<file path="config.mk">
export PLATFORM = ihp-sg13g2
export DESIGN_NAME = map_tile_arbiter_flat
export DESIGN_NICKNAME = d
export VERILOG_FILES = /design/src/rtl/map_pkg.sv /design/src/rtl/map_tile_arbiter_if.sv /design/src/rtl/rr_arbiter.sv /design/src/rtl/map_tile_arbiter.sv /design/src/flat_wrapper.sv
export SDC_FILE = /design/constraint.sdc
export NUM_CORES = 1
export LEC_CHECK = 0
export ABC_AREA = 1
export BUFFER_PORTS_ARGS = -buffer_cell sg13g2_buf_2
export CORE_ASPECT_RATIO = 0.5
export CORE_MARGIN = 24
export CORE_UTILIZATION = 53
export DETAILED_ROUTE_END_ITERATION = 6
export GPL_TIMING_DRIVEN = 0
export PLACE_DENSITY_LB_ADDON = 0.1
export SLEW_MARGIN = 5
export SYNTH_ARGS = -nofsm -noshare
export SYNTH_HDL_FRONTEND = slang
export SYNTH_SLANG_ARGS = --single-unit
</file>
<file path="constraint.sdc">
create_clock -name CLOCK_50 -period 2.2 [get_ports CLOCK_50]
set_clock_uncertainty 0.1 [all_clocks]
set_input_delay 0.11 -clock CLOCK_50 [delete_from_list [all_inputs] [get_ports CLOCK_50]]
set_output_delay 0.11 -clock CLOCK_50 [all_outputs]
set_load 0.01 [all_outputs]
</file>
<file path="src/rtl/map_pkg.sv">
// rtl/map_pkg.sv - shared map geometry, tile types and arbiter state encoding
package map_pkg;

    localparam int MAP_COLS = 40;
    localparam int MAP_ROWS = 30;
    localparam int TILE_W   = 4;
    localparam int ROW_W    = 160;

    typedef logic [3:0] tile_t;
    typedef logic [5:0] col_t;
    typedef logic [4:0] row_t;

    typedef enum logic [1:0] {
        ST_IDLE  = 2'd0,
        ST_READ  = 2'd1,
        ST_WRITE = 2'd2,
        ST_DONE  = 2'd3
    } arb_state_e;

    function automatic logic [2:0] onehot_to_idx(input logic [7:0] oh);
        logic [2:0] idx;
        idx = 3'd0;
        for (int i = 0; i < 8; i++) begin
            if (oh[i]) idx = 3'(i);
        end
        return idx;
    endfunction

endpackage

</file>
<file path="src/rtl/map_tile_arbiter_if.sv">
// rtl/map_tile_arbiter_if.sv - requester and map RAM port-B signals of the tile arbiter
interface map_tile_arbiter_if #(parameter int NUM_REQ = 3);

    logic [NUM_REQ-1:0]   req;
    logic [NUM_REQ*6-1:0] req_x;
    logic [NUM_REQ*5-1:0] req_y;
    logic [NUM_REQ*4-1:0] req_code;
    logic [NUM_REQ-1:0]   done;
    logic                 err;
    logic [3:0]           prev_code;
    logic                 busy;
    logic [4:0]           wraddr;
    logic                 wren;
    logic [159:0]         wrdata;
    logic [159:0]         redata;

    modport slave (
        input  req, req_x, req_y, req_code, redata,
        output done, err, prev_code, busy, wraddr, wren, wrdata
    );

    modport master (
        output req, req_x, req_y, req_code, redata,
        input  done, err, prev_code, busy, wraddr, wren, wrdata
    );

endinterface

</file>
<file path="src/rtl/rr_arbiter.sv">
// rtl/rr_arbiter.sv - combinational round-robin grant, first set request above the pointer
module rr_arbiter #(
    parameter int N = 3
) (
    input  logic [N-1:0] i_req,
    input  logic [2:0]   i_ptr,
    output logic [N-1:0] o_gnt,
    output logic         o_valid
);

    always_comb begin
        o_gnt   = '0;
        o_valid = 1'b0;
        for (int k = 1; k <= N; k++) begin
            if (!o_valid && i_req[(int'(i_ptr) + k) % N]) begin
                o_gnt[(int'(i_ptr) + k) % N] = 1'b1;
                o_valid                      = 1'b1;
            end
        end
    end

endmodule

</file>
<file path="src/rtl/map_tile_arbiter.sv">
// rtl/map_tile_arbiter.sv - round-robin read-modify-write of one map tile; MAP_ARB_SKIP_SAME_EN suppresses no-op writes
module map_tile_arbiter
    import map_pkg::*;
#(
    parameter int NUM_REQ = 3,
    parameter int RD_LAT  = 1
) (
    input  logic                 CLOCK_50,
    input  logic                 reset,
    map_tile_arbiter_if.slave    bus
);

    localparam logic [1:0] S_IDLE  = 2'(ST_IDLE);
    localparam logic [1:0] S_READ  = 2'(ST_READ);
    localparam logic [1:0] S_WRITE = 2'(ST_WRITE);
    localparam logic [1:0] S_DONE  = 2'(ST_DONE);

    logic [1:0] r_state;
    logic [2:0] r_ptr;
    logic [2:0] r_gidx;
    col_t       r_x;
    row_t       r_y;
    tile_t      r_code;
    tile_t      r_prev;
    logic       r_err;
    logic [3:0] r_cnt;

    logic [NUM_REQ-1:0] w_gnt;
    logic               w_gvalid;
    logic [2:0]         w_gidx;
    col_t               w_sel_x;
    row_t               w_sel_y;
    tile_t              w_sel_code;
    logic [7:0]         w_lsb;
    tile_t              w_old;
    logic [ROW_W-1:0]   w_row;
    logic               w_wr_en;

    rr_arbiter #(.N(NUM_REQ)) u_rr (
        .i_req   (bus.req),
        .i_ptr   (r_ptr),
        .o_gnt   (w_gnt),
        .o_valid (w_gvalid)
    );

    always_comb begin
        w_gidx     = onehot_to_idx(8'(w_gnt));
        w_sel_x    = bus.req_x[int'(w_gidx)*6 +: 6];
        w_sel_y    = bus.req_y[int'(w_gidx)*5 +: 5];
        w_sel_code = bus.req_code[int'(w_gidx)*4 +: 4];
    end

    // Column 0 is the MSB nibble of the row.
    always_comb begin
        w_lsb = 8'(ROW_W - TILE_W) - {r_x, 2'b00};
        w_old = bus.redata[w_lsb +: TILE_W];
        w_row = bus.redata;
        w_row[w_lsb +: TILE_W] = r_code;
`ifdef MAP_ARB_SKIP_SAME_EN
        w_wr_en = (w_old != r_code);
`else
        w_wr_en = 1'b1;
`endif
    end

    assign bus.busy      = (r_state != S_IDLE);
    assign bus.wraddr    = r_y;
    assign bus.wren      = (r_state == S_WRITE) && w_wr_en;
    assign bus.wrdata    = (r_state == S_WRITE) ? w_row : '0;
    assign bus.done      = (r_state == S_DONE) ? (NUM_REQ'(1) << r_gidx) : '0;
    assign bus.err       = (r_state == S_DONE) && r_err;
    assign bus.prev_code = (r_state == S_DONE) ? r_prev : 4'h0;

    always_ff @(posedge CLOCK_50) begin
        if (reset) begin
            r_state <= S_IDLE;
            r_ptr   <= 3'(NUM_REQ - 1);
            r_gidx  <= 3'd0;
            r_x     <= '0;
            r_y     <= '0;
            r_code  <= '0;
            r_prev  <= '0;
            r_err   <= 1'b0;
            r_cnt   <= '0;
        end else begin
            case (r_state)
                S_IDLE: begin
                    if (w_gvalid) begin
                        r_gidx <= w_gidx;
                        r_x    <= w_sel_x;
                        r_y    <= w_sel_y;
                        r_code <= w_sel_code;
                        r_prev <= '0;
                        r_cnt  <= '0;
                        if (w_sel_x >= col_t'(MAP_COLS) || w_sel_y >= row_t'(MAP_ROWS)) begin
                            r_err   <= 1'b1;
                            r_state <= S_DONE;
                        end else begin
                            r_err   <= 1'b0;
                            r_state <= S_READ;
                        end
                    end
                end
                S_READ: begin
                    if (r_cnt == 4'(RD_LAT - 1)) r_state <= S_WRITE;
                    else                         r_cnt   <= r_cnt + 4'd1;
                end
                S_WRITE: begin
                    r_prev  <= w_old;
                    r_state <= S_DONE;
                end
                S_DONE: begin
                    r_ptr   <= r_gidx;
                    r_state <= S_IDLE;
                end
                default: r_state <= S_IDLE;
            endcase
        end
    end

endmodule

</file>
<file path="src/flat_wrapper.sv">
// flat-port wrapper written by rule: the top's interface ports become plain ports
module map_tile_arbiter_flat import map_pkg::*;
#(
    parameter int NUM_REQ = 3,
    parameter int RD_LAT  = 1
)
  (CLOCK_50, reset, bus_req, bus_req_x, bus_req_y, bus_req_code, bus_redata, bus_done, bus_err, bus_prev_code, bus_busy, bus_wraddr, bus_wren, bus_wrdata);
  map_tile_arbiter_if #(.NUM_REQ(NUM_REQ)) bus_i ();
  input  logic CLOCK_50;
  input  logic reset;
  input wire logic [$bits(bus_i.req)-1:0] bus_req;
  input wire logic [$bits(bus_i.req_x)-1:0] bus_req_x;
  input wire logic [$bits(bus_i.req_y)-1:0] bus_req_y;
  input wire logic [$bits(bus_i.req_code)-1:0] bus_req_code;
  input wire logic [$bits(bus_i.redata)-1:0] bus_redata;
  output wire logic [$bits(bus_i.done)-1:0] bus_done;
  output wire logic [$bits(bus_i.err)-1:0] bus_err;
  output wire logic [$bits(bus_i.prev_code)-1:0] bus_prev_code;
  output wire logic [$bits(bus_i.busy)-1:0] bus_busy;
  output wire logic [$bits(bus_i.wraddr)-1:0] bus_wraddr;
  output wire logic [$bits(bus_i.wren)-1:0] bus_wren;
  output wire logic [$bits(bus_i.wrdata)-1:0] bus_wrdata;
  assign bus_i.req = bus_req;
  assign bus_i.req_x = bus_req_x;
  assign bus_i.req_y = bus_req_y;
  assign bus_i.req_code = bus_req_code;
  assign bus_i.redata = bus_redata;
  assign bus_done = bus_i.done;
  assign bus_err = bus_i.err;
  assign bus_prev_code = bus_i.prev_code;
  assign bus_busy = bus_i.busy;
  assign bus_wraddr = bus_i.wraddr;
  assign bus_wren = bus_i.wren;
  assign bus_wrdata = bus_i.wrdata;
  map_tile_arbiter #(.NUM_REQ(NUM_REQ), .RD_LAT(RD_LAT)) u_core (.CLOCK_50(CLOCK_50), .reset(reset), .bus(bus_i));
endmodule
</file>
==> flow_summary.json, run 1 <==
{
  "multiInputGateArea_um2": 8260,
  "grt_util_metal3_pct": 28.4,
  "clockRootBuffer": "buf_8",
  "synthTopCellsByCount": "280 x nand2_1, 207 x a21oi_1, 119 x nand3_1, 69 x o21ai_1",
  "ys_warn_count": 1,
  "peakVddDrop_mv": 9.36,
  "fin_crit_ns": 2.19,
  "routabilityCongestion": 0.661,
  "port_buffers": 384,
  "fin_cells": 1658,
  "num_tap_cells": 0,
  "grt_pass1_vias": 10111,
  "cts-buffers-inserted": 9,
  "core_um2": 20000,
  "grt_max_degree": 9,
  "ys_ff_latch": 30,
  "initial_core_util_pct": 54.9,
  "dp_hpwl_mm": 50.3,
  "worstPathRequired_ns": 2.13,
  "hold_path_class": "input port to flip-flop",
  "status": "complete, no violations",
  "drc": 0,
  "area_growth_pct": 49.1,
  "path_clk_slew_ns": 0.03,
  "dp_cells": 1617,
  "drt_iter0_drc": 1984,
  "synth_cell_types": 30,
  "routedWlPerCell_um": 35.9,
  "antenna_found_initial": 0,
  "globalRoute.busiestLayer": "Metal2",
  "antenna_cells": 0,
  "worst_setup_path_end_kind": "flip-flop",
  "dieHeight_um": 150,
  "fin_nets": 1868,
  "syn_area_um2": 11000,
  "powerDensity_nw_per_um2": 258,
  "slew_headroom_pct": 75.6,
  "ant_nets": 0,
  "hold_viol": 0,
  "clock_sinks": 30,
  "cts_tree": "built",
  "firstDrtPassIters": 6,
  "finalInstanceArea_um2": 16400,
  "place_ws_ns": -0.507,
  "crit_type": "flip-flop to flip-flop",
  "row_count": 26,
  "clock_latency_ns": 0.17,
  "drv_fanout": 0,
  "placed_cell_area_um2": 15300,
  "yosysMostFrequentCell": "nand2_1",
  "drive_gt1_share_pct": 34.3,
  "cp-start-kind": "flip-flop",
  "crit_arrival_ns": 2.12,
  "die_w_um": 252,
  "ios": 385,
  "drv_slew": 0,
  "setup_viol_count_final": 0,
  "synth_area_per_cell_um2": 9.84,
  "fill_cells": 948,
  "yosys-top-cells-area": "nand2_1 18%, a21oi_1 17%, dfrbpq_1 13%",
  "fmax_mhz": 457,
  "p_leak_nw": 347,
  "rsz0062_at_grt": "yes",
  "grt_pass1_wl_mm": 80.4,
  "cts_buffer_depth": 2,
  "synthCells": 1117,
  "register_area_um2": 1480,
  "timing.final.ws_setup_ns": 0.00944,
  "path_max_fanout": 8,
  "synth_top_area_share_pct": 18.5,
  "yosysTopAreaCell": "nand2_1",
  "synthFlopType": "dfrbpq_1",
  "worst_slew_pin_slew_ns": 0.611,
  "via_per_inst": 6.95,
  "htree_levels": 3,
  "routed_wl_mm": 59.5,
  "grt-ovfl-total": 0,
  "vias": 11519,
  "ys_seq_area_share_pct": 13.4,
  "use_metal4_pct": 4.00,
  "max_cap_violations": 0,
  "dieArea_um2": 37700,
  "groute.usage.overall_pct": 19.5,
  "fin_crit_sh_pct": 99.6,
  "grtUsagemetal2_pct": 46.1
}
what timing repair did:
action,4_1_cts,5_1_grt
pin swaps,8,16
setup buffers,22,14
gates resized for setup,38,79
endpoints found under the setup margin,149,134
hold buffers,0,0
routing by layer:
metal | vias to the layer above | routed length (µm)
Metal5 | - | 2850
Metal1 | 4913 | -
Metal4 | 221 | 9660
Metal2 | 5000 | 24300
Metal3 | 1385 | 22600
report_power, final:
| group | switching, mW | internal [mW] |
|---|---|---|
| registers | 0.0343 | 0.834 |
| logic | 1.82 | 1.07 |
| clock network | 0.160 | 0.302 |
| total | 2.01 | 2.21 |
worst paths after layout:
check | end | depth (start not counted) | startpoint | slack [ns]
worst min register to register | u_core.bus.wraddr[4]$_SDFFE_PP0P_ | 2 | u_core.bus.wraddr[4]$_SDFFE_PP0P_ | 0.19
worst max register to register | u_core.r_prev[1]$_SDFFE_PP0P_ | 15 | u_core.r_x[1]$_SDFFE_PP0P_ | 0.009
worst min-delay path | u_core.r_x[0]$_SDFFE_PP0P_ | 3 | bus_req_x[12] | 0.06
worst max-delay path | u_core.r_prev[1]$_SDFFE_PP0P_ | 15 | u_core.r_x[1]$_SDFFE_PP0P_ | 0.009
area by class of cell:
type                       instances  share of cell area, %
clock buffer                       9                   1.30
timing repair buffer             501                   28.8
tie                               30                   1.33
clock inverter                     2                 0.0665
sequential                        30                   9.01
inverter                          74                   3.05
multi-input combinational        924                   50.5
buffer                            88                   6.03
cells by family (layout without fill, tap and decap cells):
group	Yosys count	in the layout	synth area share [%]
other	1	30	0.0661
DFF	30	30	13.4
xor gates and xnor gates	4	4	0.529
AOI/OAI and AO/OA	330	330	28.6
buffers and inverters	162	674	13.0
and+or+nand+nor	590	590	44.5
critical path, cell delays in order (launching register included):
cell and delay [ns]:
dfrbpq_1 0.18, buf_8 0.08, buf_1 0.11, buf_1 0.16, nand2_1 0.14, inv_1 0.09, buf_1 0.11, buf_1 0.26
a22oi_1 0.11, nand3_1 0.09, nand3_1 0.19, nand2_1 0.11, o21ai_1 0.11, nand2_1 0.08, nand2_1 0.07, a21oi_1 0.09
layout by cell type (no fill, tap or decap), drive strengths merged:
cell type  instances
a21oi            210
nor2              75
xor2               1
o21ai             69
nor4               1
nand4             34
nor2b             13
buf              598
xnor2              3
a221oi            10
inv               76
nor3              36
nand3b             1
dfrbpq            30
a21o               1
nand2b            18
a22oi             40
nand3            119
tiehi             30
nand2            293
metrics by stage:
stage	hold WS (ns)	utilization [%]	total power [mW]	TNS, ns
after floorplan	0.157	-	2.22	0
after global placement	0.178	73.4	3.09	0
after detailed placement	0.185	76.6	3.34	-25.83
after CTS	0.0556	79.2	3.89	0
after global routing	0.0623	81.9	4.38	-0.223
final	0.0632	81.9	4.22	0
sequential cells by signal, indices dropped and copies added (netlist names):
signal / flops
u_core.r_x: 6
u_core.bus.wraddr: 5
u_core.r_cnt: 4
u_core.r_code: 4
u_core.r_prev: 4
u_core.r_gidx: 2
u_core.r_ptr: 2
u_core.r_state: 2
u_core.r_err: 1
(Power assumes the default switching activity.)
==> inputs of run 2 (changes only) <==
--- a/config.mk
+++ b/config.mk
@@ -7,7 +7,6 @@
 export LEC_CHECK = 0
 export ABC_AREA = 1
 export BUFFER_PORTS_ARGS = -buffer_cell sg13g2_buf_2
-export CORE_ASPECT_RATIO = 0.5
 export CORE_MARGIN = 24
 export CORE_UTILIZATION = 53
 export DETAILED_ROUTE_END_ITERATION = 6
==> run 2 against run 1 <==
Effect of this change: count of clock-buffer cells in the layout unchanged; global-route usage increased by 0.65 points; final cell count decreased by 0.54%; routed wire length decreased by 1.9%; clock power about the same; worst setup slack improved by 0.029 ns; largest power group unchanged.
==> flow_summary.json, run 2 (synthesis results as in run 1) <==
{
  "wl_metal4_mm": 10.4,
  "wl_metal2_mm": 22.9,
  "drc": 0,
  "path_max_fanout": 8,
  "rsz0062_at_grt": "yes",
  "final_cell_mix": "410 x buf_2, 280 x nand2_1, 207 x a21oi_1, 127 x buf_1, 119 x nand3_1",
  "max_cap_violations": 0,
  "routedWlPerCell_um": 35.4,
  "row_count": 37,
  "rr_worst_depth": 16,
  "grt_pass1_vias": 10271,
  "timing.final.ws_setup_ns": 0.0382,
  "cts_tree": "built",
  "ant_nets": 0,
  "dieArea_um2": 36900,
  "ctsHoldBuffers": 0,
  "grt_pass1_wl_mm": 80.2,
  "drt_iter0_drc": 1742,
  "clock_latency_ns": 0.17,
  "fill_cells": 1010,
  "worstPathRequired_ns": 1.99,
  "rr_endpoint": "u_core.r_prev[0]$_SDFFE_PP0P_",
  "drv_slew": 0,
  "cts-buffers-inserted": 9,
  "area_growth_pct": 45.6,
  "r2r_slack_ns": 0.06,
  "routed_wl_mm": 58.3,
  "worst_setup_path_end_kind": "output port",
  "p_leak_nw": 359,
  "cp-endpoint": "bus_wrdata[137]",
  "via_per_inst": 6.85,
  "slowest_stage": "nor3_1",
  "worst_slew_pin_slew_ns": 0.638,
  "initial_core_util_pct": 54.7,
  "slew_headroom_pct": 74.5,
  "fmax_mhz": 463,
  "peakVddDrop_mv": 11.6,
  "critPathLaunch": "u_core.r_x[1]$_SDFFE_PP0P_",
  "worstReg2RegStart": "u_core.r_x[1]$_SDFFE_PP0P_",
  "firstDrtPassIters": 5,
  "num_tap_cells": 0,
  "crit_type": "flip-flop to output port",
  "die_w_um": 192,
  "setup_viol_count_final": 0,
  "final_util_pct": 79.7,
  "largest_reg_flops": 6,
  "grt-ovfl-total": 0,
  "fin_cells": 1649,
  "fin_nets": 1859,
  "final_common_cell": "buf_2",
  "path_clk_slew_ns": 0.03,
  "drv_fanout": 0,
  "cp-start-kind": "flip-flop",
  "clockRootBuffer": "buf_8",
  "max_stage_delay_ns": 0.24,
  "grt_max_degree": 9,
  "wl_metal3_mm": 23.9,
  "hold_path_class": "input port to flip-flop",
  "path_common_cell": "buf_2",
  "hold_viol": 0,
  "clock_sinks": 30,
  "top_register": "u_core.r_x",
  "status": "complete, no violations",
  "dieHeight_um": 192,
  "place_ws_ns": -0.370,
  "ios": 385,
  "antenna_found_initial": 0,
  "port_buffers": 384,
  "cts_buffer_depth": 2,
  "total_power_mw": 4.10,
  "drive_gt1_share_pct": 32.2,
  "powerDensity_nw_per_um2": 257,
  "groute.usage.overall_pct": 20.1,
  "fin_crit_ns": 2.16,
  "dp_cells": 1617,
  "vias": 11291,
  "antenna_cells": 0,
  "htree_levels": 3,
  "fin_crit_sh_pct": 98.3,
  "dp_hpwl_mm": 49.9,
  "crit_arrival_ns": 1.95,
  "core_um2": 20100,
  "routabilityCongestion": 0.640,
  "worstPathCellList": "buf_8 -> nand2_2 -> nor2_2 -> buf_2 -> inv_4 -> nor2_2 -> nor2_1 -> buf_4 -> buf_4 -> buf_2 -> buf_1 -> nor3_1 -> nand3_1 -> a21oi_1 -> buf_2"
}
[run 2: worst min-delay path by stage]
stage                                            startpoint                           endpoint  slack, ns  cells past startpoint
after floorplan                             bus_req_code[9]      u_core.r_code[1]$_SDFFE_PP0P_       0.16                      2
after global placement    u_core.bus.wraddr[1]$_SDFFE_PP0P_  u_core.bus.wraddr[1]$_SDFFE_PP0P_       0.18                      2
after detailed placement  u_core.bus.wraddr[3]$_SDFFE_PP0P_  u_core.bus.wraddr[3]$_SDFFE_PP0P_       0.19                      2
after CTS                                             reset       u_core.r_cnt[1]$_SDFFE_PP0P_       0.05                      3
after global routing                                  reset       u_core.r_cnt[1]$_SDFFE_PP0P_       0.06                      3
final                                                 reset       u_core.r_cnt[1]$_SDFFE_PP0P_       0.06                      3
[run 2: final cells by class]
class | count | area [µm²] | area share [%]
repair buffers | 493 | 4530 | 28.3
tie cells | 30 | 218 | 1.36
multi-input cells | 924 | 8110 | 50.7
inverters | 74 | 488 | 3.05
clock inverters | 2 | 10.9 | 0.0681
flip-flops and latches | 30 | 1480 | 9.22
plain buffers | 87 | 942 | 5.89
clock buffers | 9 | 212 | 1.33
[run 2: through the flow]
stage	instance area [µm²]	TNS, ns	hold slack (ns)
4_1_cts	15800	0	0.0474
3_5_place_dp	15300	-20.48	0.189
2_1_floorplan	11200	0	0.157
6_report	16000	0	0.0570
5_1_grt	16000	-0.165	0.0644
3_3_place_gp	14700	0	0.178
[run 2: what timing repair did]
action / CTS / global route
setup endpoints to repair: 150 / 124
pin swaps: 5 / 8
setup buffers: 19 / 6
gates resized for setup: 32 / 34
[run 2: metal layers]
layer,part of all wire (%),vias to the layer above,global-route usage [%]
Metal4,18,166,5.65
Metal1,-,4910,-
Metal2,39,5013,47.2
Metal3,41,1202,29.8
Metal5,2.1,-,0.336
[run 2: where the power goes]
group / internal, mW / switching [mW] / total [mW]
Combinational: 1.00 / 1.77 / 2.77
Sequential: 0.834 / 0.0381 / 0.872
Clock: 0.302 / 0.159 / 0.461
[run 2: worst max-delay path: cells and delay by family, from the launching register on]
| family | cells | cell delay, ns |
|---|---|---|
| AO/OA/AOI/OAI | 1 | 0.10 |
| buffers and inverters | 8 | 0.78 |
| flip-flops | 1 | 0.18 |
| AND/OR/NAND/NOR | 6 | 0.71 |
==> inputs of run 3 (changes only) <==
--- a/config.mk
+++ b/config.mk
@@ -5,7 +5,6 @@
 export SDC_FILE = /design/constraint.sdc
 export NUM_CORES = 1
 export LEC_CHECK = 0
-export ABC_AREA = 1
 export BUFFER_PORTS_ARGS = -buffer_cell sg13g2_buf_2
 export CORE_MARGIN = 24
 export CORE_UTILIZATION = 53
==> run 3 against run 2 <==
Effect of this change: hold slack worse by 0.0041 ns; routed wire length fell by 14%; count of clock-buffer cells in the layout is the same; final area is 3.2% lower; critical path type unchanged; global-route usage is 2.7 points lower; final cell count shrank 15%; combinational power decreased by 29%; synthesized cell count is 20% lower; area after synthesis decreased by 0.61%; die area decreased by 0.46%; largest power group unchanged; critical endpoint is now bus_wrdata[125].
==> flow_summary.json, run 3 <==
{
  "status": "complete, no violations",
  "fin_nets": 1609,
  "htree_levels": 3,
  "groute.usage.overall_pct": 17.4,
  "crit_type": "flip-flop to output port",
  "setup_viol_count_final": 0,
  "drc": 0,
  "hold_path_class": "input port to flip-flop",
  "rr_endpoint": "u_core.r_prev[0]$_SDFFE_PP0P_",
  "rr_worst_depth": 9,
  "num_tap_cells": 0,
  "routed_wl_mm": 50.3,
  "drv_fanout": 0,
  "fin_crit_sh_pct": 97.9,
  "dieArea_um2": 36700,
  "worst_slew_pin_slew_ns": 0.449,
  "vias": 9242,
  "hold_path_end": "u_core.r_prev[3]$_SDFFE_PP0P_",
  "area_growth_pct": 41.7,
  "timing.final.ws_setup_ns": 0.0458,
  "dp_hpwl_mm": 43.2,
  "routedWlPerCell_um": 36.0,
  "final_util_pct": 77.1,
  "final_common_cell": "buf_2",
  "grt-ovfl-total": 0,
  "initial_core_util_pct": 54.4,
  "hold_viol": 0,
  "slew_headroom_pct": 82.1,
  "cp-start-kind": "flip-flop",
  "crit_arrival_ns": 1.94,
  "fmax_mhz": 464,
  "grt_max_degree": 9,
  "fill_cells": 1012,
  "yosysMostFrequentCell": "nor2_1",
  "p_leak_nw": 389,
  "top_register": "u_core.r_x",
  "yosysTopAreaCell": "mux4_1",
  "port_buffers": 382,
  "synthTopCellsByCount": "140 x nor2_1, 119 x nand2_1, 110 x a22oi_1, 82 x a21oi_1, 43 x buf_1",
  "row_count": 37,
  "yosys-top-cells-area": "mux4_1 14%, dfrbpq_1 13%, a22oi_1 11%",
  "cts-buffers-inserted": 9,
  "syn_area_um2": 10900,
  "path_clk_slew_ns": 0.02,
  "cts_tree": "built",
  "multiInputGateArea_um2": 8290,
  "peakVddDrop_mv": 8.04,
  "die_w_um": 192,
  "firstDrtPassIters": 7,
  "fin_crit_ns": 2.15,
  "ctsHoldBuffers": 0,
  "r2r_slack_ns": 0.08,
  "routabilityCongestion": 0.629,
  "core_um2": 20100,
  "ios": 385,
  "synth_area_per_cell_um2": 12.2,
  "worst_setup_path_end_kind": "output port",
  "path_max_fanout": 8,
  "whs_path_depth": 3,
  "max_cap_violations": 0,
  "clock_latency_ns": 0.17,
  "worstPathRequired_ns": 1.99,
  "max_stage_delay_ns": 0.28,
  "grt_pass1_wl_mm": 69.7,
  "critPathBufInv": 8,
  "grt_pass1_vias": 8904,
  "antenna_found_initial": 0,
  "ys_ff_latch": 30,
  "ant_nets": 0,
  "synth_cell_types": 42,
  "cp_top_family": "buffers and inverters",
  "clockRootBuffer": "buf_8",
  "clock_sinks": 30,
  "synth_top_area_share_pct": 14.0,
  "slowest_stage": "buf_1",
  "worstPathCellList": "buf_2 -> buf_4 -> buf_2 -> buf_4 -> buf_2 -> nor3_2 -> buf_1 -> buf_1 -> a22oi_1 -> nor2_1 -> buf_2",
  "place_ws_ns": -0.151,
  "dieHeight_um": 192,
  "drt_iter0_drc": 936,
  "worstReg2RegStart": "u_core.r_x[0]$_SDFFE_PP0P_",
  "drv_slew": 0,
  "cts_buffer_depth": 2,
  "largest_reg_flops": 6,
  "ys_seq_area_share_pct": 13.5,
  "final_cell_mix": "432 x buf_2, 140 x nor2_1, 118 x nand2_1, 110 x a22oi_1, 108 x buf_1",
  "powerDensity_nw_per_um2": 212,
  "worstHoldStart": "reset",
  "synthFlopType": "dfrbpq_1",
  "synthCells": 894,
  "register_area_um2": 1470,
  "drive_gt1_share_pct": 36.7,
  "via_per_inst": 6.61,
  "path_common_cell": "buf_2",
  "total_power_mw": 3.28,
  "ys_warn_count": 1,
  "antenna_cells": 0
}
## run 3: metal layers
layer / routed length (µm) / vias to the layer above / global-route usage (%)
Metal5: 227 / - / 0
Metal4: 4320 / 45 / 1.27
Metal3: 25200 / 656 / 31.2
Metal2: 20600 / 4297 / 37.8
Metal1: - / 4244 / -
## run 3: worst max-delay path by stage
stage                                endpoint  cells past startpoint  slack, ns                          from
2_1_floorplan  u_core.r_state[1]$_SDFFE_PP0P_                      9       0.83  u_core.r_ptr[0]$_SDFFE_PP0P_
3_3_place_gp                    bus_wrdata[8]                      8       0.48    u_core.r_x[0]$_SDFFE_PP0P_
3_5_place_dp                    bus_wrdata[8]                     11      -0.15    u_core.r_x[0]$_SDFFE_PP0P_
4_1_cts                         bus_wrdata[8]                     11     0.0003    u_core.r_x[0]$_SDFFE_PP0P_
5_1_grt                        bus_wrdata[37]                     13    -0.0008    u_core.r_x[2]$_SDFFE_PP0P_
6_report                      bus_wrdata[125]                     11       0.05    u_core.r_x[1]$_SDFFE_PP0P_
## run 3: metrics by stage
stage	cell area (µm²)	TNS (ns)	hold WS (ns)	cells
CTS	15400	0	0.0450	1391
floorplan	11100	0	0.184	923
global placement	14600	0	0.191	1305
finish	15500	0	0.0529	1399
global route	15500	-0.000769	0.0486	1399
detailed placement	15100	-3.19	0.194	1371
## run 3: repair_timing
action | CTS | global route
setup buffers | 9 | 9
resized for setup | 9 | 7
endpoints found under the setup margin | 87 | 75
pin swaps | 3 | 2
## run 3: layout make-up
cell class,instances,share of cell area [%]
repair buffers,466,26.6
flip-flops and latches,30,9.50
plain buffers,95,6.65
clock buffers,9,1.37
multi-input cells,745,53.6
clock inverters,2,0.0704
tie cells,30,1.41
inverters,22,0.797
## run 3: kinds of logic after synthesis
group	count (synthesis)	share of synthesized area, %
AOI/OAI and AO/OA	245	23.4
xor gates and xnor gates	5	0.665
buffers and inverters	118	10.6
DFF	30	13.5
muxes	71	19.2
other	1	0.0665
and+or+nand+nor	424	32.6
## run 3: power breakdown
group,internal [mW],switching [mW]
combinational,0.848,1.12
clock,0.302,0.162
sequential,0.812,0.0261
total,1.96,1.31
## run 3: tightest hold or removal path: stages
cell and delay [ns]:
buf_8 0.06, or2_1 0.07, o21ai_1 0.04
